==> config.mk <==
export PLATFORM = ihp-sg13g2
export DESIGN_NAME = sram_rd_align
export DESIGN_NICKNAME = d
export VERILOG_FILES = /design/src/rtl/sram_rd_align.sv
export SDC_FILE = /design/constraint.sdc
export NUM_CORES = 1
export LEC_CHECK = 0
export ABC_AREA = 1
export BUFFER_PORTS_ARGS = -buffer_cell sg13g2_buf_4
export CAP_MARGIN = 20
export CORE_ASPECT_RATIO = 2
export CORE_MARGIN = 24
export CORE_UTILIZATION = 40
export CTS_BUF_LIST = sg13g2_buf_8 sg13g2_buf_16
export CTS_CLUSTER_DIAMETER = 30
export DETAILED_ROUTE_END_ITERATION = 8
export PLACE_DENSITY = 0.6
export REMOVE_ABC_BUFFERS = 1
export SKIP_CTS_REPAIR_TIMING = 1
export SLEW_MARGIN = 20
export SYNTH_ARGS = -nofsm -noshare
export SYNTH_HDL_FRONTEND = slang
export SYNTH_SLANG_ARGS = --single-unit
==> constraint.sdc <==
create_clock -name clk -period 2.5 [get_ports clk]
set_input_delay 0.375 -clock clk [delete_from_list [all_inputs] [get_ports clk]]
set_output_delay 0.375 -clock clk [all_outputs]
set_load 0.01 [all_outputs]
==> src/rtl/sram_rd_align.sv <==
// Read-side alignment stage: credit-gated issue into a fixed-latency SRAM,
// return capture into a small FIFO, and in-order delivery over valid/ready.
module sram_rd_align #(
  parameter int DATA_WIDTH = 8,
  parameter int ADDR_WIDTH = 10,
  parameter int FIFO_DEPTH = 4
) (
  input  logic                  clk,
  input  logic                  reset,
  input  logic [1:0]            rd_latency,
  input  logic                  req_valid,
  output logic                  req_ready,
  input  logic [ADDR_WIDTH-1:0] req_addr,
  output logic                  sram_rd_en,
  output logic [ADDR_WIDTH-1:0] sram_addr,
  input  logic [DATA_WIDTH-1:0] sram_rdata,
  output logic                  out_valid,
  input  logic                  out_ready,
  output logic [DATA_WIDTH-1:0] out_data,
  output logic                  busy
);

  localparam int PW = $clog2(FIFO_DEPTH);
  localparam int CW = PW + 1;
  localparam logic [CW:0]   DEPTH_W = (CW + 1)'(FIFO_DEPTH);
  localparam logic [PW:0]   PTR_ONE = (PW + 1)'(1);
  localparam logic [CW-1:0] CNT_ONE = CW'(1);

  logic                  lat2_q;      // effective latency: 0 -> 1 cycle, 1 -> 2 cycles
  logic [1:0]            ret_v;
  logic [CW-1:0]         inflight;
  logic [CW-1:0]         inflight_d;
  logic [PW:0]           wr_ptr;
  logic [PW:0]           rd_ptr;
  logic [CW-1:0]         fifo_count;
  logic [CW:0]           used;
  logic [DATA_WIDTH-1:0] mem [FIFO_DEPTH];
  logic                  issue;
  logic                  ret;
  logic                  push;
  logic                  pop;

  // Credits come from registered state only, so a pop frees a slot next cycle.
  assign fifo_count = wr_ptr - rd_ptr;
  assign used       = {1'b0, fifo_count} + {1'b0, inflight};
  assign req_ready  = (used < DEPTH_W) & ~reset;

  assign issue      = req_valid & req_ready;
  assign sram_rd_en = issue;
  assign sram_addr  = issue ? req_addr : '0;

  assign ret        = lat2_q ? ret_v[1] : ret_v[0];
  assign push       = ret;
  assign out_valid  = (fifo_count != '0);
  assign pop        = out_ready & out_valid;
  assign out_data   = mem[rd_ptr[PW-1:0]];
  assign busy       = (inflight != '0) | (fifo_count != '0);

  always_comb begin
    // NOTE: default first so every path assigns inflight_d and no latch is inferred.
    inflight_d = inflight;
    case ({issue, ret})
      2'b10:   inflight_d = inflight + CNT_ONE;
      2'b01:   inflight_d = inflight - CNT_ONE;
      default: inflight_d = inflight;
    endcase
  end

  // NOTE: sequential state uses non-blocking assignments so all registers
  // sample pre-edge values regardless of statement order.
  always_ff @(posedge clk or posedge reset) begin
    if (reset) begin
      lat2_q   <= 1'b0;
      ret_v    <= '0;
      inflight <= '0;
    end else begin
      ret_v    <= {ret_v[0], issue};
      inflight <= inflight_d;
      // Latency may only change while nothing is outstanding.
      if (!busy && !issue) lat2_q <= (rd_latency >= 2'd2);
    end
  end

  always_ff @(posedge clk or posedge reset) begin
    if (reset) begin
      wr_ptr <= '0;
      rd_ptr <= '0;
      // NOTE: storage is reset on purpose so out_data reads 0 before any write.
      for (int i = 0; i < FIFO_DEPTH; i++) mem[i] <= '0;
    end else begin
      if (push) begin
        mem[wr_ptr[PW-1:0]] <= sram_rdata;
        wr_ptr              <= wr_ptr + PTR_ONE;
      end
      if (pop) rd_ptr <= rd_ptr + PTR_ONE;
    end
  end

endmodule

==> ihp-sg13g2_excerpts/config.mk <==
# Some lines of ihp-sg13g2/config.mk
# The design's config.mk overrides what is set with ?=.
export DONT_USE_CELLS += \
sg13g2_lgcp_1 \
sg13g2_sighold \
sg13g2_slgcp_1 \
sg13g2_dfrbp_2
export IO_PLACER_V ?= Metal2
export IO_PLACER_H ?= Metal3
export MIN_ROUTING_LAYER    ?= Metal2
export MAX_ROUTING_LAYER    ?= Metal5
==> ihp-sg13g2_excerpts/tech.lef <==
# Some lines of ihp-sg13g2/lef/sg13g2_tech.lef
LAYER Metal2
  TYPE ROUTING ;
  DIRECTION VERTICAL ;
  PITCH 0.48 ;
  WIDTH 0.20 ;
END Metal2
LAYER Metal3
  TYPE ROUTING ;
  DIRECTION HORIZONTAL ;
  PITCH 0.42 ;
  WIDTH 0.20 ;
END Metal3
LAYER Metal4
  TYPE ROUTING ;
  DIRECTION VERTICAL ;
  PITCH 0.48 ;
  WIDTH 0.20 ;
END Metal4
LAYER Metal5
  TYPE ROUTING ;
  DIRECTION HORIZONTAL ;
  PITCH 0.42 ;
  WIDTH 0.20 ;
END Metal5
# Some lines of ihp-sg13g2/lef/sg13g2_stdcell.lef
SITE CoreSite
  CLASS CORE ;
  SIZE 0.48 BY 3.78 ;
END CoreSite
==> ihp-sg13g2_excerpts/setRC.tcl <==
# Some lines of ihp-sg13g2/setRC.tcl
# kohm/um and pF/um, for estimates until the routed wires are extracted.
set_layer_rc -layer Metal2 -resistance 2.53519E-03 -capacitance 1.69121E-04
set_layer_rc -layer Metal3 -resistance 1.54329E-03 -capacitance 1.82832E-04
set_layer_rc -layer Metal4 -resistance 6.31424E-04 -capacitance 1.66454E-04
set_layer_rc -layer Metal5 -resistance 6.84051E-04 -capacitance 8.57431E-05
set_wire_rc -signal -resistance 2.07259E-03 -capacitance 1.73072E-04
set_wire_rc -clock -resistance 2.48603E-03 -capacitance 1.44812E-04
==> ihp-sg13g2_excerpts/cells.lib <==
/* Excerpt of the cell library that the flow read, with its values unchanged. Cells: for some kinds
   of gate, the type with the most total area after synthesis (run 1). Some cells of the worst setup
   path after layout (run 1) are included. Some of that path's arcs have their delay table, with
   only the index points near the path's slews and loads. Of an arc's conditions, only those that
   set its delay on the path are kept. Other cells, attributes and tables are omitted. */
/* ihp-sg13g2/lib/sg13g2_stdcell_typ_1p20V_25C.lib */
library (sg13g2_stdcell_typ_1p20V_25C) {
  delay_model : table_lookup;
  capacitive_load_unit (1,pf);
  leakage_power_unit : "1pW";
  time_unit : "1ns";
  voltage_unit : "1V";
  nom_temperature : 25;
  nom_voltage : 1.2;
  operating_conditions (sg13g2_stdcell_typ_1p20V_25C) {
    process : 1;
    temperature : 25;
    voltage : 1.2;
  }
  lu_table_template (TIMING_DELAY_7x7ds1) {
    variable_1 : input_net_transition;
    variable_2 : total_output_net_capacitance;
  }
  cell (sg13g2_a22oi_1) {
    area : 10.8486;
    pin (Y) {
      direction : "output";
      function : "!((A1*A2)+(B1*B2))";
      timing () {
        related_pin : "A1";
        timing_sense : negative_unate;
        timing_type : combinational;
        when : "(A2 * B1)";
        cell_fall (TIMING_DELAY_7x7ds1) {
          index_1 ("0.174, 0.3294, 0.6408");
          index_2 ("0.001, 0.0234");
          values ( \
            "0.0964667, 0.219119", \
            "0.125164, 0.278817", \
            "0.165257, 0.368365" \
          );
        }
      }
    }
    pin (A1) {
      direction : "input";
      capacitance : 0.00310361;
      rise_capacitance : 0.00308057;
      fall_capacitance : 0.00312665;
    }
    pin (A2) {
      direction : "input";
      capacitance : 0.00309569;
      rise_capacitance : 0.00314706;
      fall_capacitance : 0.00304433;
    }
    pin (B1) {
      direction : "input";
      capacitance : 0.00303787;
      rise_capacitance : 0.00317505;
      fall_capacitance : 0.0029007;
    }
    pin (B2) {
      direction : "input";
      capacitance : 0.00301539;
      rise_capacitance : 0.00307879;
      fall_capacitance : 0.002952;
    }
  }
  cell (sg13g2_buf_1) {
    area : 7.2576;
    pin (X) {
      direction : "output";
      function : "A";
      timing () {
        related_pin : "A";
        timing_sense : positive_unate;
        timing_type : combinational;
        cell_fall (TIMING_DELAY_7x7ds1) {
          index_1 ("0.174, 0.3294");
          index_2 ("0.0234, 0.039, 0.0648");
          values ( \
            "0.163464, 0.198522, 0.256115", \
            "0.194589, 0.229552, 0.287209" \
          );
        }
      }
    }
    pin (A) {
      direction : "input";
      capacitance : 0.00226339;
      rise_capacitance : 0.00229273;
      fall_capacitance : 0.00223405;
    }
  }
  cell (sg13g2_buf_4) {
    area : 14.5152;
    pin (X) {
      direction : "output";
      function : "A";
      timing () {
        related_pin : "A";
        timing_sense : positive_unate;
        timing_type : combinational;
        cell_rise (TIMING_DELAY_7x7ds1) {
          index_1 ("0.0966, 0.174, 0.3294");
          index_2 ("0.001, 0.0936");
          values ( \
            "0.112562, 0.189354", \
            "0.142069, 0.221334", \
            "0.186016, 0.270647" \
          );
        }
      }
    }
    pin (A) {
      direction : "input";
      capacitance : 0.00370215;
      rise_capacitance : 0.0038592;
      fall_capacitance : 0.00354511;
    }
  }
  cell (sg13g2_dfrbpq_1) {
    area : 48.9888;
    cell_leakage_power : 510.516;
    pin (Q) {
      direction : "output";
      function : "IQ";
      timing () {
        related_pin : "CLK";
        timing_sense : non_unate;
        timing_type : rising_edge;
        cell_fall (TIMING_DELAY_7x7ds1) {
          index_1 ("0.0186, 0.0966");
          index_2 ("0.039, 0.0648, 0.108, 0.18");
          values ( \
            "0.243731, 0.300859, 0.396453, 0.555453", \
            "0.281603, 0.338701, 0.434144, 0.593605" \
          );
        }
      }
    }
    pin (CLK) {
      direction : "input";
      capacitance : 0.00276968;
      rise_capacitance : 0.00296935;
      fall_capacitance : 0.00253673;
    }
    pin (D) {
      direction : "input";
      capacitance : 0.00141962;
      rise_capacitance : 0.00140953;
      fall_capacitance : 0.00142972;
    }
    pin (RESET_B) {
      direction : "input";
      capacitance : 0.00508666;
      rise_capacitance : 0.00509659;
      fall_capacitance : 0.00507838;
    }
    ff (IQ,IQN) {
      clear : "RESET_B'";
      clocked_on : "CLK";
      next_state : "D";
    }
  }
  cell (sg13g2_inv_1) {
    area : 5.4432;
    cell_leakage_power : 63.0032;
    pin (Y) {
      direction : "output";
      function : "!(A)";
    }
    pin (A) {
      direction : "input";
      capacitance : 0.00286745;
      rise_capacitance : 0.0029192;
      fall_capacitance : 0.00281571;
    }
  }
  cell (sg13g2_nand2_1) {
    area : 7.2576;
    cell_leakage_power : 81.2456;
    pin (Y) {
      direction : "output";
      function : "!(A*B)";
    }
    pin (A) {
      direction : "input";
      capacitance : 0.00288593;
      rise_capacitance : 0.00292764;
      fall_capacitance : 0.00284422;
    }
    pin (B) {
      direction : "input";
      capacitance : 0.00297812;
      rise_capacitance : 0.00309603;
      fall_capacitance : 0.0028602;
    }
  }
  cell (sg13g2_nor2_1) {
    area : 7.2576;
    cell_leakage_power : 82.9235;
    pin (Y) {
      direction : "output";
      function : "!(A+B)";
      timing () {
        related_pin : "A";
        timing_sense : negative_unate;
        timing_type : combinational;
        cell_rise (TIMING_DELAY_7x7ds1) {
          index_1 ("0.0966, 0.174");
          index_2 ("0.039, 0.0648");
          values ( \
            "0.294121, 0.442904", \
            "0.322426, 0.471306" \
          );
        }
      }
    }
    pin (A) {
      direction : "input";
      capacitance : 0.00304068;
      rise_capacitance : 0.00301218;
      fall_capacitance : 0.00306918;
    }
    pin (B) {
      direction : "input";
      capacitance : 0.00291906;
      rise_capacitance : 0.00299277;
      fall_capacitance : 0.00284534;
    }
  }
  cell (sg13g2_o21ai_1) {
    area : 9.072;
    cell_leakage_power : 126.64;
    pin (Y) {
      direction : "output";
      function : "!((A1+A2)*B1)";
      timing () {
        related_pin : "B1";
        timing_sense : negative_unate;
        timing_type : combinational;
        when : "(!A1 * A2)";
        cell_rise (TIMING_DELAY_7x7ds1) {
          index_1 ("0.0966, 0.174, 0.3294");
          index_2 ("0.001, 0.0234, 0.039");
          values ( \
            "0.049992, 0.147256, 0.200681", \
            "0.0625123, 0.18345, 0.241251", \
            "0.0802571, 0.241576, 0.311932" \
          );
        }
      }
    }
    pin (A1) {
      direction : "input";
      capacitance : 0.00337155;
      rise_capacitance : 0.00346418;
      fall_capacitance : 0.00327892;
    }
    pin (A2) {
      direction : "input";
      capacitance : 0.0033406;
      rise_capacitance : 0.00352754;
      fall_capacitance : 0.00315366;
    }
    pin (B1) {
      direction : "input";
      capacitance : 0.00320963;
      rise_capacitance : 0.00329962;
      fall_capacitance : 0.00311964;
    }
  }
}
After elaboration in Yosys (flattened, before gate mapping)

Index checks and enable logic that the tools add are counted.

Bits in registers: 44
Output and inout bits: 22

Add/sub/neg operators: 6
Order comparisons: 5
Equal/unequal tests: 2
Muxes and demuxes: 9
Bitwise gates (word level): 7
Reductions and logical operators: 7

Operators by type and width:

| cell                  | count |
|---|---|
| $bwmux W32            | 1 |
| $mux W8               | 3 |
| $bmux W8 S2           | 1 |
| $demux W8 S2          | 1 |
| $mux W10              | 1 |
| $add A3 B1 Y3 const B | 3 |
| $ge A3 B3 Y1 const B  | 2 |
| $not A2 Y3            | 2 |
| $pmux W3 S2           | 1 |
| $reduce_bool A3 Y1    | 2 |
| $add A3 B3 Y4         | 1 |
| $lt A4 B3 Y1 const B  | 1 |
| $and A1 B1 Y1         | 3 |
| $lt A3 B1 Y1 const B  | 1 |
| $sub A3 B1 Y3 const B | 1 |
| $sub A3 B3 Y3         | 1 |
| $eq A2 B1 Y1 const B  | 1 |
| $eq A2 B2 Y1 const B  | 1 |
| $ge A2 B2 Y1 const B  | 1 |
| $logic_and A1 B1 Y1   | 2 |
| $logic_not A1 Y1      | 2 |
| $reduce_bool A2 Y1    | 1 |
| $mux W1               | 1 |
| $not A1 Y1            | 1 |
| $or A1 B1 Y1          | 1 |

Logic depth before layout (Yosys ltp)

Gate-level depths: netlist (run 1).

Word-level depth: 7
Depth in mapped cells: 12
Depth with buffers taken out: 12

Worst setup path before layout (run 1)

Ideal clock, no wire load.

Kind: flip-flop to output port
Start: reg wr_ptr[0]
End: out sram_addr[0]
Data arrival time: 0.976 ns
Required time: 2.125 ns
Path slack: 1.149 ns
Stages on the path, launching flop included: 10
Path buffers: 1
Cells stage by stage: dfrbpq_1 inv_1 nand2_1 a21oi_1 nand2_1 nand3_1 nor2_2 nand2_2 buf_2 nor2b_1

Longest elaborated chain between the ends: 6

Ends and longest elaborated chain:

| what                   | line | source |
|---|---|---|
| from (decl)            | 33   | `logic [PW:0] wr_ptr;` |
| from (signal assigned) | 93   | `wr_ptr <= wr_ptr + PTR_ONE;` |
| $sub A3 B3 Y3          | 44   | `assign fifo_count = wr_ptr - rd_ptr;` |
| $add A3 B3 Y4          | 45   | `assign used = {1'b0, fifo_count} + {1'b0, inflight};` |
| $lt A4 B3 Y1           | 46   | `assign req_ready = (used < DEPTH_W) & ~reset;` |
| $and A1 B1 Y1          | 46   |  |
| via req_ready          | 12   | `output logic req_ready,` |
| $and A1 B1 Y1          | 48   | `assign issue = req_valid & req_ready;` |
| $mux W10               | 50   | `assign sram_addr = issue ? req_addr : '0;` |
| to (decl)              | 15   | `output logic [ADDR_WIDTH-1:0] sram_addr,` |

The timed path passes the listed nets, and every way through them passes these cells.

Final worst setup path (run 1)

Start: reg rd_ptr[0]
End: out out_data[0]

Longest elaborated chain between the ends: 4

Ends and longest elaborated chain:

| what                                       | line | source |
|---|---|---|
| from (decl)                                | 34   | `logic [PW:0] rd_ptr;` |
| from (signal assigned)                     | 95   | `if (pop) rd_ptr <= rd_ptr + PTR_ONE;` |
| $not A2 Y3 (not written as such)           | 56   | `assign out_data = mem[rd_ptr[PW-1:0]];` |
| $bmux W8 S2                                | 56   |  |
| $mux W8 (not written as such) (2 in a row) | 56   |  |
| to (decl)                                  | 19   | `output logic [DATA_WIDTH-1:0] out_data,` |

Every way passes these cells. The select of a mux whose other input is x is not followed.

Cells and area after synthesis (run 1), for the excerpt's cell types

Cells by type:

| cell type                     | count | area (um2) |
|---|---|---|
| dfrbpq_1                      | 44    | 2155.5 |
| o21ai_1                       | 50    | 453.6 |
| nand2_1                       | 53    | 384.7 |
| inv_1                         | 23    | 125.2 |
| nor2_1                        | 15    | 108.9 |
| a22oi_1                       | 8     | 86.8 |
| buf_1                         | 5     | 36.3 |
| types not in the excerpt (13) | 51    | 542.5 |
| all cells                     | 249   | 3893.4 |

Worst setup path after layout (run 1), arc by arc

Extracted parasitics: loads include the wires, and delays are computed at the effective capacitance, not at the whole load.

Kind: flip-flop to output port
Clock arrival at the launching flip-flop: 0.1725 ns

Arc by arc:

| cell type | pins   | edges      | input wire delay (ns) | input slew (ns) | fanout | load (pF) | arc delay (ns) |
|---|---|---|---|---|---|---|---|
| dfrbpq_1  | CLK->Q | rise->fall | 0.0000                | 0.0276          | 8      | 0.0659    | 0.3064 |
| buf_1     | A->X   | fall->fall | 0.0005                | 0.2058          | 8      | 0.0432    | 0.2138 |
| nor2_1    | A->Y   | fall->rise | 0.0009                | 0.1395          | 8      | 0.0515    | 0.3818 |
| a22oi_1   | A1->Y  | rise->fall | 0.0003                | 0.4320          | 1      | 0.0064    | 0.1793 |
| o21ai_1   | B1->Y  | fall->rise | 0.0001                | 0.1274          | 1      | 0.0061    | 0.0791 |
| buf_4     | A->X   | rise->rise | 0.0001                | 0.0981          | 1      | 0.0153    | 0.1249 |

Data arrival time: 1.4599 ns
Required time: 2.1250 ns
Path slack: 0.6651 ns

==> summary.json, run 1 <==
{
  "dp.cells": {"value": 300},
  "chipHeight": {"value": 188, "unit": "um"},
  "routedWlPerCell": {"value": 24.9, "unit": "um"},
  "crit_required": {"value": 2120, "unit": "ps"},
  "post_synth_num_cell_types": {"value": 20},
  "ys_top_cells_by_area": {"value": "sg13g2_dfrbpq_1 (55%), sg13g2_o21ai_1 (12%), sg13g2_nand2_1 (9.9%), sg13g2_inv_1 (3.2%), sg13g2_nor2_1 (2.8%)"},
  "placement_rows": {"value": 36},
  "grt_max_degree": {"value": 9},
  "track_usage": {"value": 5.27, "unit": "%"},
  "worstSetupEndpointType": {"value": "output pin"},
  "synth-compound-area-share": {"value": 15.5, "unit": "%"},
  "floorplan.tapcells": {"value": 0},
  "run_status": {"value": "finished clean"},
  "powerDensity": {"value": 379, "unit": "nW/um2"},
  "ctsLongestPathBuffers": {"value": 2},
  "timing.final.max_slew_violations": {"value": 0},
  "io_buffer_count": {"value": 44},
  "report.power.total": {"value": 1.82, "unit": "mW"},
  "num_vias": {"value": 1791},
  "critical_path.slowest_cell": {"value": "sg13g2_nor2_1"},
  "crit_chain": {"value": "buf_1 -> nor2_1 -> a22oi_1 -> o21ai_1 -> buf_4"},
  "seq_area_frac_synth": {"value": 55.4, "unit": "%"},
  "post_drt_via_cell_ratio": {"value": 5.72},
  "post_synthesis_cell_area": {"value": 3890, "unit": "um2"},
  "antenna_cells": {"value": 0},
  "final_core_util": {"value": 50.6, "unit": "%"},
  "drt_pass1_iterations": {"value": 4},
  "grt_setup_unrepaired": {"value": "false"},
  "worstMarginPinSlew": {"value": 432, "unit": "ps"},
  "cts_tree": {"value": "built"},
  "criticalPathCategory": {"value": "register to output pin"},
  "num_io_pins": {"value": 46},
  "worst_skew_pair.late_latency": {"value": 170, "unit": "ps"},
  "share_of_layout_cells_above_drive_strength_1": {"value": 18.8, "unit": "%"},
  "final_common_cell": {"value": "sg13g2_nand2_1"},
  "cts.reportedPaths.clkPinSlew": {"value": 30, "unit": "ps"},
  "period_needed": {"value": 1830, "unit": "ps"},
  "final-instance-count-excl-fill": {"value": 313},
  "die_width": {"value": 118, "unit": "um"},
  "core-area": {"value": 9470, "unit": "um2"},
  "detail-route-antenna-nets": {"value": 0},
  "numClockSinks": {"value": 44},
  "worst_ir_drop_on_vdd": {"value": 5090, "unit": "uV"},
  "cts-buffers-inserted": {"value": 9},
  "largest_family_of_logic_cells_by_synthesized_area": {"value": "simple AND/OR/NAND/NOR gates"},
  "timing.fmax": {"value": 0.545, "unit": "GHz"},
  "timing.critical_path.max_delay_family": {"value": "simple AND/OR/NAND/NOR gates"},
  "start_util": {"value": 41.1, "unit": "%"},
  "yosysTopAreaCellShare": {"value": 55.4, "unit": "%"},
  "synth_mux_area_share": {"value": 0, "unit": "%"},
  "leakage": {"value": 317, "unit": "nW"},
  "skew": {"value": 2.42, "unit": "ps"},
  "cp.arrival": {"value": 1460, "unit": "ps"},
  "vias_in_the_first_global_route": {"value": 1891},
  "drc": {"value": 0},
  "dp_hpwl": {"value": 6250, "unit": "um"},
  "timing.final.crit_share": {"value": 73.4, "unit": "%"},
  "initial_antenna_violation_count": {"value": 0},
  "synthesis.area_per_instance": {"value": 15.6, "unit": "um2"},
  "max_slew_margin": {"value": 82.8, "unit": "%"},
  "ff2ff_setup_slack": {"value": 1110, "unit": "ps"},
  "grt_overflow": {"value": 0},
  "yosys_warnings": {"value": 1},
  "type_of_the_tightest_min_delay_check": {"value": "register to register"},
  "synthSimpleGateAreaFrac": {"value": 19.0, "unit": "%"},
  "clockRootBuffer": {"value": "sg13g2_buf_8"},
  "grt_pass1_wl": {"value": 12500, "unit": "um"},
  "yosys_register_bits": {"value": 44},
  "yosysTopAreaCell": {"value": "sg13g2_dfrbpq_1"},
  "critPathMaxStageDelay": {"value": 380, "unit": "ps"},
  "synthesized_instance_count": {"value": 249},
  "crit_fanout": {"value": 8},
  "cts.htree.levels": {"value": 3},
  "finalHoldViolations": {"value": 0},
  "wl_metal3": {"value": 3190, "unit": "um"},
  "metal4_wirelength": {"value": 109, "unit": "um"},
  "finalSetupViolCount": {"value": 0},
  "number_of_buffers_and_inverters_on_the_critical_path": {"value": 2},
  "finalWirelength": {"value": 7790, "unit": "um"},
  "drt_first_iter_violations": {"value": 131},
  "fp.dieArea": {"value": 22100, "unit": "um2"},
  "finish.net_count": {"value": 335},
  "syn_to_final_growth": {"value": 23.0, "unit": "%"},
  "metal2Wirelength": {"value": 4490, "unit": "um"},
  "maxCapViolations": {"value": 0},
  "setup-tns-final": {"value": 0, "unit": "ps"},
  "place_congestion": {"value": 0.540},
  "fanout_violations": {"value": 0},
  "timing.critical_path.from_type": {"value": "register"},
  "holdWs": {"value": 208, "unit": "ps"},
  "synth_xor_area_share": {"value": 3.36, "unit": "%"},
  "layout_common_cells": {"value": "sg13g2_nand2_1 (53), sg13g2_o21ai_1 (50), sg13g2_dfrbpq_1 (44), sg13g2_buf_4 (44), sg13g2_inv_1 (27)"}
}
==> state kept, by name (all words and copies together), names as in the netlist <==
register	count
inflight	3
wr_ptr	3
rd_ptr	3
lat2_q	1
mem	32
ret_v	2
==> path summary, 6_finish.rpt <==
| check | startpoint | endpoint | cells past startpoint |
|---|---|---|---|
| worst min register to register | ret_v[0]$_DFF_PP0_ | ret_v[1]$_DFF_PP0_ | 0 |
| worst max register to register | rd_ptr[0]$_DFFE_PP0P_ | lat2_q$_DFFE_PP0P_ | 9 |
| min in group asynchronous | reset | wr_ptr[0]$_DFFE_PP0P_ | 2 |
| worst min-delay path | ret_v[0]$_DFF_PP0_ | ret_v[1]$_DFF_PP0_ | 0 |
| worst max-delay path | rd_ptr[0]$_DFFE_PP0P_ | out_data[0] | 5 |
| max in group asynchronous | reset | rd_ptr[1]$_DFFE_PP0P_ | 5 |
==> stage by stage <==
stage	area (um2)	worst slack, ps
after floorplan	3780	1050
after global placement	4560	862
after detailed placement	4560	848
after CTS	4790	640
after global routing	4790	491
final	4790	665
==> power by group <==
part | internal, mW | switching (mW) | total [mW]
Clock | 0.269 | 0.176 | 0.445
Sequential | 0.908 | 0.0325 | 0.940
Combinational | 0.193 | 0.237 | 0.430
==> cell families after synthesis <==
| family | after synthesis |
|---|---|
| flip-flops | 44 |
| AND/OR/NAND/NOR | 94 |
| XOR/XNOR | 9 |
| AO/OA/AOI/OAI | 65 |
| buffers and inverters | 37 |
==> synth_stat cells <==
| cell | n |
|---|---|
| sg13g2_a21oi_1 | 7 |
| sg13g2_a22oi_1 | 8 |
| sg13g2_buf_1 | 5 |
| sg13g2_buf_2 | 6 |
| sg13g2_buf_8 | 1 |
| sg13g2_dfrbpq_1 | 44 |
| sg13g2_inv_1 | 23 |
| sg13g2_inv_2 | 1 |
| sg13g2_inv_8 | 1 |
| sg13g2_nand2_1 | 53 |
| sg13g2_nand2_2 | 1 |
| sg13g2_nand3_1 | 9 |
| sg13g2_nand4_1 | 1 |
| sg13g2_nor2_1 | 15 |
| sg13g2_nor2_2 | 3 |
| sg13g2_nor2b_1 | 11 |
| sg13g2_nor3_1 | 1 |
| sg13g2_o21ai_1 | 50 |
| sg13g2_xnor2_1 | 5 |
| sg13g2_xor2_1 | 4 |
==> final cells by class <==
| cell class | count | area, um2 |
|---|---|---|
| Fill cell | 588 | 4680 |
| Sequential cell | 44 | 2160 |
| Multi-Input combinational cell | 168 | 1470 |
| Timing Repair Buffer | 63 | 777 |
| Clock buffer | 9 | 212 |
| Inverter | 25 | 151 |
| Clock inverter | 4 | 21.8 |
==> routing by layer <==
layer	share of wire (%)	global-route usage, %	vias up
Metal1	-	-	974
Metal2	58	14.5	793
Metal3	41	7.40	24
Metal4	1.4	0	0
Metal5	0	0	-
Power figures use the tool's default switching activity.
==> run 2: changes to the inputs <==
==> constraint.sdc (replaced) <==
create_clock -name clk -period 1.78 [get_ports clk]
set_input_delay 0.267 -clock clk [delete_from_list [all_inputs] [get_ports clk]]
set_output_delay 0.267 -clock clk [all_outputs]
set_load 0.01 [all_outputs]
==> run 2 against run 1 <==
Worst hold slack better by 0.89 ps. Sequential power rose by 40%. Register-to-register slack worse by 590 ps. First-iteration DRC count decreased by 37%. Routed wire length shrank 2.7%. Sequential share of layout area is 0.26 points lower. Clock power increased by 40%. Non-clock buffer count increased by 2. Global-route usage decreased by 0.32 points. Setup slack got worse by 520 ps. Combinational power rose by 43%. Die area unchanged. Largest cell class unchanged. Highest routed layer unchanged.
==> summary.json, run 2 (synthesized netlist as in run 1, its figures left out) <==
{
  "run_status": {"value": "finished clean"},
  "num_io_pins": {"value": 46, "change": "unchanged"},
  "io_buffer_count": {"value": 44, "change": "unchanged"},
  "routedWlPerCell": {"value": 24.0, "unit": "um", "change": "-3.3%"},
  "syn_to_final_growth": {"value": 24.0, "unit": "%"},
  "layout_common_cells": {"value": "sg13g2_nand2_1 (53), sg13g2_o21ai_1 (50), sg13g2_buf_4 (44)"},
  "final_core_util": {"value": 51.0, "unit": "%", "change": "+0.38 points"},
  "worst-path-stages": {"value": 11, "change": "+6"},
  "detail-route-antenna-nets": {"value": 0, "change": "unchanged"},
  "timing.critical_path.from_type": {"value": "register"},
  "num_vias": {"value": 1759, "change": "-1.8%"},
  "skew": {"value": 2.43, "unit": "ps", "change": "+0.0179 ps"},
  "vias_in_the_first_global_route": {"value": 1840, "change": "-2.7%"},
  "cts.reportedPaths.clkPinSlew": {"value": 30, "unit": "ps", "change": "about the same"},
  "powerDensity": {"value": 528, "unit": "nW/um2", "change": "+39%"},
  "dp_hpwl": {"value": 6130, "unit": "um", "change": "-1.9%"},
  "pint": {"value": 1.93, "unit": "mW", "change": "+41%"},
  "worstMarginPinSlew": {"value": 231, "unit": "ps", "change": "-201 ps"},
  "power.share.clock": {"value": 24.4, "unit": "%", "change": "about the same"},
  "share_of_layout_cells_above_drive_strength_1": {"value": 20.0, "unit": "%", "change": "+1.2 points"},
  "wl_metal3": {"value": 3070, "unit": "um", "change": "-3.6%"},
  "grt_setup_unrepaired": {"value": "false"},
  "post_drt_via_cell_ratio": {"value": 5.58, "change": "-2.4%"},
  "type_of_the_tightest_min_delay_check": {"value": "register to register"},
  "worst_skew_pair.late_latency": {"value": 170, "unit": "ps", "change": "about the same"},
  "worstSetupEndpointType": {"value": "output pin"},
  "initial_antenna_violation_count": {"value": 0, "change": "unchanged"},
  "part_of_the_total_power_dissipated_in_combinational_logic": {"value": 24.0, "unit": "%", "change": "+0.3 points"},
  "multiInputGateArea": {"value": 1470, "unit": "um2", "change": "unchanged"},
  "crit_fanout": {"value": 8, "change": "unchanged"},
  "critical_path.slowest_cell": {"value": "sg13g2_dfrbpq_1"},
  "criticalPathCategory": {"value": "register to output pin"},
  "setup-tns-final": {"value": 0, "unit": "ps", "change": "unchanged"},
  "grt_overflow": {"value": 0, "change": "unchanged"},
  "fillCellCount": {"value": 577, "change": "-1.9%"},
  "finish.net_count": {"value": 337, "change": "+0.60%"},
  "regToRegStartpoint": {"value": "wr_ptr[1]$_DFFE_PP0P_"},
  "floorplan.tapcells": {"value": 0, "change": "unchanged"},
  "finalSetupViolCount": {"value": 0, "change": "unchanged"},
  "core-area": {"value": 9470, "unit": "um2", "change": "unchanged"},
  "period_needed": {"value": 1630, "unit": "ps"},
  "placement_rows": {"value": 36, "change": "unchanged"},
  "grt_max_degree": {"value": 9, "change": "unchanged"},
  "drt_pass1_iterations": {"value": 4, "change": "unchanged"},
  "grt_pass1_wl": {"value": 11900, "unit": "um", "change": "-4.9%"},
  "number_of_buffers_and_inverters_on_the_critical_path": {"value": 3, "change": "+1"},
  "cp.arrival": {"value": 1360, "unit": "ps", "change": "-100 ps"},
  "crit_required": {"value": 1510, "unit": "ps", "change": "-610 ps"},
  "fanout_violations": {"value": 0, "change": "unchanged"},
  "timing.final.max_slew_violations": {"value": 0, "change": "unchanged"},
  "die_width": {"value": 118, "unit": "um", "change": "unchanged"},
  "critPathLaunch": {"value": "wr_ptr[1]$_DFFE_PP0P_"},
  "timing.critical_path.max_delay_family": {"value": "simple AND/OR/NAND/NOR gates"},
  "clockRootBuffer": {"value": "sg13g2_buf_8"},
  "finalWirelength": {"value": 7580, "unit": "um", "change": "-2.7%"},
  "max_slew_margin": {"value": 90.8, "unit": "%", "change": "+8.0 points"},
  "critPathMostFrequentCell": {"value": "sg13g2_nand2_1"},
  "ff2ff_setup_slack": {"value": 520, "unit": "ps", "change": "-590 ps"},
  "fp.dieArea": {"value": 22100, "unit": "um2", "change": "unchanged"},
  "timing.fmax": {"value": 0.613, "unit": "GHz"},
  "power_switching": {"value": 621, "unit": "uW", "change": "+39%"},
  "leakage": {"value": 317, "unit": "nW", "change": "about the same"},
  "track_usage": {"value": 4.95, "unit": "%", "change": "-0.32 points"},
  "crit_chain": {"value": "inv_1 -> nand2_1 -> nand2_1 -> nand2_1 -> nand2_1 -> a21oi_1 -> nor2_2 -> nand2_2 -> buf_2 -> nor2b_1 -> buf_4"},
  "worstReg2RegEnd": {"value": "lat2_q$_DFFE_PP0P_"},
  "critPathMaxStageDelay": {"value": 230, "unit": "ps", "change": "-150 ps"},
  "finalHoldViolations": {"value": 0, "change": "unchanged"},
  "cts_tree": {"value": "built"},
  "drt_first_iter_violations": {"value": 83, "change": "-37%"},
  "number_of_flip_flops_under_the_largest_register_name": {"value": 32, "change": "unchanged"},
  "cts-buffers-inserted": {"value": 9, "change": "unchanged"},
  "maxCapViolations": {"value": 0, "change": "unchanged"},
  "timing.final.crit_share": {"value": 91.6, "unit": "%"},
  "netSwitchingFraction": {"value": 24.3, "unit": "%", "change": "-0.19 points"},
  "chipHeight": {"value": 188, "unit": "um", "change": "unchanged"},
  "numClockSinks": {"value": 44, "change": "unchanged"},
  "place_congestion": {"value": 0.546, "change": "+1.0%"},
  "worst_ir_drop_on_vdd": {"value": 3610, "unit": "uV", "change": "-29%"},
  "critical_path.endpoint": {"value": "sram_addr[7]"},
  "ctsLongestPathBuffers": {"value": 2, "change": "unchanged"},
  "drc": {"value": 0, "change": "unchanged"},
  "metal2Wirelength": {"value": 4420, "unit": "um", "change": "-1.5%"},
  "cts.htree.levels": {"value": 3, "change": "unchanged"},
  "reg2reg_depth": {"value": 12, "change": "+3"},
  "pwr-share-seq": {"value": 51.6, "unit": "%", "change": "-0.2 points"},
  "reg_area": {"value": 2160, "unit": "um2", "change": "+0.17%"},
  "final_common_cell": {"value": "sg13g2_nand2_1"},
  "start_util": {"value": 41.1, "unit": "%", "change": "unchanged"},
  "largest_register": {"value": "mem"},
  "metal4_wirelength": {"value": 82, "unit": "um", "change": "-25%"},
  "antenna_cells": {"value": 0, "change": "unchanged"}
}
## run 2: cell types whose count changed in the layout (fill, tap and decap cells not counted), sizes merged
cell	before	now
buf	72	74
## run 2: area by class of cell
type                            instances  share of cell area (%)
Clock buffer                            9                    4.40
Sequential cell                        44                    44.7
Inverter                               25                    3.12
Multi-Input combinational cell        168                    30.5
Timing Repair Buffer                   65                    16.8
Clock inverter                          4                   0.451
## run 2: how the worst min path moves through the flow
stage | startpoint | endpoint | slack [ps] | cells after the start
after floorplan | ret_v[0]$_DFF_PP0_ | ret_v[1]$_DFF_PP0_ | 190 | 0
after global placement | ret_v[0]$_DFF_PP0_ | ret_v[1]$_DFF_PP0_ | 200 | 0
after detailed placement | ret_v[0]$_DFF_PP0_ | ret_v[1]$_DFF_PP0_ | 210 | 0
after CTS | ret_v[0]$_DFF_PP0_ | ret_v[1]$_DFF_PP0_ | 210 | 0
after global routing | ret_v[0]$_DFF_PP0_ | ret_v[1]$_DFF_PP0_ | 220 | 0
final | ret_v[0]$_DFF_PP0_ | ret_v[1]$_DFF_PP0_ | 210 | 0
## run 2: stage by stage
step | cell area (um2) | std cells | total power [mW] | setup slack, ps | hold slack [ps]
after floorplan | 3780 | 237 | 1.63 | 437 | 194
after global placement | 4590 | 302 | 1.95 | 320 | 204
after detailed placement | 4590 | 302 | 1.95 | 275 | 207
after CTS | 4820 | 315 | 2.58 | 76.6 | 214
after global routing | 4830 | 315 | 2.67 | 7.22 | 222
final | 4830 | 315 | 2.55 | 149 | 209
## run 2: power groups by stage
stage | Clock [mW] | Sequential [mW] | Combinational, mW
final | 0.621 | 1.32 | 0.613
after global routing | 0.669 | 1.32 | 0.681
after CTS | 0.637 | 1.31 | 0.629
after detailed placement | 0 | 1.32 | 0.627
after global placement | 0 | 1.32 | 0.626
after floorplan | 0 | 1.33 | 0.299
## run 2: routing by layer
layer	track usage (%)	part of all wire [%]
Metal2	13.4	58
Metal5	0	0
Metal4	0	1.1
Metal3	7.11	41
==> run 3: changes to the inputs <==
--- a/config.mk
+++ b/config.mk
@@ -6,7 +6,7 @@
 export NUM_CORES = 1
 export LEC_CHECK = 0
 export ABC_AREA = 1
-export BUFFER_PORTS_ARGS = -buffer_cell sg13g2_buf_4
+export BUFFER_PORTS_ARGS = -buffer_cell sg13g2_buf_2
 export CAP_MARGIN = 20
 export CORE_ASPECT_RATIO = 2
 export CORE_MARGIN = 24
==> constraint.sdc (replaced) <==
create_clock -name clk -period 1.78 [get_ports clk]
set_input_delay 0.089 -clock clk [delete_from_list [all_inputs] [get_ports clk]]
set_output_delay 0.089 -clock clk [all_outputs]
set_load 0.01 [all_outputs]
==> run 3 against run 2 <==
Routed wire length shrank 1.8%. Sequential share of layout area grew 2.7 points. Register-to-register slack lost 30 ps. Global-route usage is essentially flat. Setup slack gained 150 ps. Clock-buffer cell count is the same. Largest power group unchanged. Worst hold slack lost 120 ps. Die area is the same. Critical endpoint unchanged. First-iteration DRC count grew 13%.
==> summary.json, run 3 (synthesized netlist as in run 1, its figures left out) <==
{
  "run_status": {"value": "finished clean"},
  "ff2ff_setup_slack": {"value": 490, "unit": "ps", "change": "-30 ps"},
  "timing.fmax": {"value": 0.674, "unit": "GHz", "change": "+9.9%"},
  "vias_in_the_first_global_route": {"value": 1785, "change": "-3.0%"},
  "number_of_buffers_and_inverters_on_the_critical_path": {"value": 3, "change": "unchanged"},
  "crit_fanout": {"value": 8, "change": "unchanged"},
  "detail-route-antenna-nets": {"value": 0, "change": "unchanged"},
  "placement_rows": {"value": 36, "change": "unchanged"},
  "setup-tns-final": {"value": 0, "unit": "ps", "change": "unchanged"},
  "hold_path.startpoint": {"value": "rd_latency[1]"},
  "share_of_layout_cells_above_drive_strength_1": {"value": 18.9, "unit": "%", "change": "-1.1 points"},
  "netSwitchingFraction": {"value": 24.9, "unit": "%", "change": "+0.57 points"},
  "finish.net_count": {"value": 334, "change": "-0.89%"},
  "grt_setup_unrepaired": {"value": "false"},
  "grt_overflow": {"value": 0, "change": "unchanged"},
  "reg2reg_depth": {"value": 7, "change": "-5"},
  "period_needed": {"value": 1480, "unit": "ps", "change": "-146 ps"},
  "skew": {"value": 2.67, "unit": "ps", "change": "+0.238 ps"},
  "finalWirelength": {"value": 7440, "unit": "um", "change": "-1.8%"},
  "core-area": {"value": 9470, "unit": "um2", "change": "unchanged"},
  "timing.final.crit_share": {"value": 83.4, "unit": "%", "change": "-8.2 points"},
  "floorplan.tapcells": {"value": 0, "change": "unchanged"},
  "grt_max_degree": {"value": 9, "change": "unchanged"},
  "antenna_cells": {"value": 0, "change": "unchanged"},
  "dp_hpwl": {"value": 5900, "unit": "um", "change": "-3.8%"},
  "part_of_the_total_power_dissipated_in_combinational_logic": {"value": 21.4, "unit": "%", "change": "-2.6 points"},
  "maxCapViolations": {"value": 0, "change": "unchanged"},
  "critPathMostFrequentCell": {"value": "sg13g2_nor2_2"},
  "largest_register": {"value": "mem"},
  "initial_antenna_violation_count": {"value": 0, "change": "unchanged"},
  "number_of_flip_flops_under_the_largest_register_name": {"value": 32, "change": "unchanged"},
  "finalHoldViolations": {"value": 0, "change": "unchanged"},
  "place_congestion": {"value": 0.531, "change": "-2.8%"},
  "max_slew_margin": {"value": 82.3, "unit": "%", "change": "-8.5 points"},
  "chipHeight": {"value": 188, "unit": "um", "change": "unchanged"},
  "grt_pass1_wl": {"value": 11700, "unit": "um", "change": "-1.5%"},
  "timing.critical_path.max_delay_family": {"value": "simple AND/OR/NAND/NOR gates"},
  "drt_pass1_iterations": {"value": 4, "change": "unchanged"},
  "pint": {"value": 1.86, "unit": "mW", "change": "-3.7%"},
  "cts_tree": {"value": "built"},
  "crit_required": {"value": 1690, "unit": "ps", "change": "+180 ps"},
  "regToRegStartpoint": {"value": "rd_ptr[0]$_DFFE_PP0P_"},
  "report.power.total": {"value": 2.47, "unit": "mW", "change": "-3.0%"},
  "final_common_cell": {"value": "sg13g2_nand2_1"},
  "start_util": {"value": 41.1, "unit": "%", "change": "unchanged"},
  "timing.critical_path.from_type": {"value": "register"},
  "drt_first_iter_violations": {"value": 94, "change": "+13%"},
  "numClockSinks": {"value": 44, "change": "unchanged"},
  "syn_to_final_growth": {"value": 16.7, "unit": "%"},
  "pwr-share-seq": {"value": 53.1, "unit": "%", "change": "+1.5 points"},
  "criticalPathCategory": {"value": "register to output pin"},
  "post_drt_via_cell_ratio": {"value": 5.62, "change": "+0.56%"},
  "final_cell_area": {"value": 4540, "unit": "um2", "change": "-5.9%"},
  "finalSetupViolCount": {"value": 0, "change": "unchanged"},
  "fp.dieArea": {"value": 22100, "unit": "um2", "change": "unchanged"},
  "cts-buffers-inserted": {"value": 9, "change": "unchanged"},
  "clockRootBuffer": {"value": "sg13g2_buf_8"},
  "worst_skew_pair.late_latency": {"value": 170, "unit": "ps", "change": "about the same"},
  "detailed_place.area": {"value": 4310, "unit": "um2", "change": "-6.1%"},
  "powerDensity": {"value": 545, "unit": "nW/um2", "change": "+3.1%"},
  "power_switching": {"value": 616, "unit": "uW", "change": "-0.72%"},
  "cts.reportedPaths.clkPinSlew": {"value": 30, "unit": "ps", "change": "about the same"},
  "power.share.clock": {"value": 25.4, "unit": "%", "change": "+1.0 points"},
  "worst_ir_drop_on_vdd": {"value": 3570, "unit": "uV", "change": "-1.3%"},
  "routedWlPerCell": {"value": 23.8, "unit": "um", "change": "-0.86%"},
  "die_width": {"value": 118, "unit": "um", "change": "unchanged"},
  "min_path_cells": {"value": 3, "change": "+3"},
  "hold_end": {"value": "lat2_q$_DFFE_PP0P_"},
  "ctsLongestPathBuffers": {"value": 2, "change": "unchanged"},
  "num_vias": {"value": 1752, "change": "-0.40%"},
  "layout_common_cells": {"value": "sg13g2_nand2_1 (53), sg13g2_o21ai_1 (50), sg13g2_dfrbpq_1 (44), sg13g2_buf_2 (44), sg13g2_inv_1 (27)"},
  "type_of_the_tightest_min_delay_check": {"value": "primary input to register"},
  "worstMarginPinSlew": {"value": 443, "unit": "ps", "change": "+213 ps"},
  "leakage": {"value": 332, "unit": "nW", "change": "+4.9%"},
  "timing.final.max_slew_violations": {"value": 0, "change": "unchanged"},
  "num_io_pins": {"value": 46, "change": "unchanged"},
  "critPathMaxStageDelay": {"value": 330, "unit": "ps", "change": "+100 ps"},
  "fanout_violations": {"value": 0, "change": "unchanged"},
  "cts.htree.levels": {"value": 3, "change": "unchanged"},
  "critical_path.slowest_cell": {"value": "sg13g2_dfrbpq_1"},
  "worstSetupEndpointType": {"value": "output pin"},
  "cp.arrival": {"value": 1400, "unit": "ps", "change": "+40 ps"},
  "track_usage": {"value": 4.93, "unit": "%", "change": "-0.027 points"},
  "crit_chain": {"value": "inv_8 -> nor2_2 -> o21ai_1 -> nand2_1 -> nand3_1 -> nor2_2 -> nand2_2 -> buf_1 -> nor2b_1 -> buf_2"},
  "io_buffer_count": {"value": 44, "change": "unchanged"},
  "drc": {"value": 0, "change": "unchanged"},
  "worstReg2RegEnd": {"value": "lat2_q$_DFFE_PP0P_"}
}
[run 3: changes by cell type in the layout (fill, tap and decap cells not counted), sizes merged]
cell,change
buf,-3
[run 3: through the flow]
stage	util (%)	cells	setup WS, ps	hold WS (ps)
finish	48.0	312	296	93.7
CTS	48.0	312	276	86.1
floorplan	-	237	456	194
detailed placement	45.5	299	467	203
global placement	45.5	299	468	200
global route	48.0	312	99.7	84.1
[run 3: power by group through the flow]
stage | Clock, mW | Sequential, mW | Combinational [mW]
2_1_floorplan | 0 | 1.33 | 0.299
3_5_place_dp | 0 | 1.33 | 0.544
5_1_grt | 0.678 | 1.32 | 0.608
6_report | 0.630 | 1.31 | 0.530
4_1_cts | 0.639 | 1.32 | 0.546
3_3_place_gp | 0 | 1.32 | 0.546
[run 3: final cells by class]
type	count	area (um2)
Sequential cell	44	2160
Multi-Input combinational cell	168	1470
Clock buffer	9	212
Timing Repair Buffer	62	530
Clock inverter	4	21.8
Fill cell	581	4930
Inverter	25	151
[run 3: worst max path at each step]
stage                                      from                      end  slack (ps)  depth (start not counted)
final                     rd_ptr[0]$_DFFE_PP0P_             sram_addr[7]         300                         10
after global routing      rd_ptr[0]$_DFFE_PP0P_             sram_addr[9]         100                         10
after CTS                 rd_ptr[0]$_DFFE_PP0P_             sram_addr[7]         280                         10
after detailed placement  rd_ptr[0]$_DFFE_PP0P_       lat2_q$_DFFE_PP0P_         470                          7
after global placement    rd_ptr[0]$_DFFE_PP0P_       lat2_q$_DFFE_PP0P_         470                          7
after floorplan           rd_ptr[0]$_DFFE_PP0P_  inflight[0]$_DFFE_PP0P_         460                         11
[run 3: worst min-delay path: stages]
cell and delay (ps):
sg13g2_buf_2 50, sg13g2_nor2_1 30, sg13g2_a21oi_1 30
[run 3: metal layers]
metal	wire length (um)	global-route usage, %	up-vias
Metal3	2980	6.87	14
Metal1	-	-	970
Metal2	4340	13.6	768
Metal4	115	0	0
Metal5	0	0	-
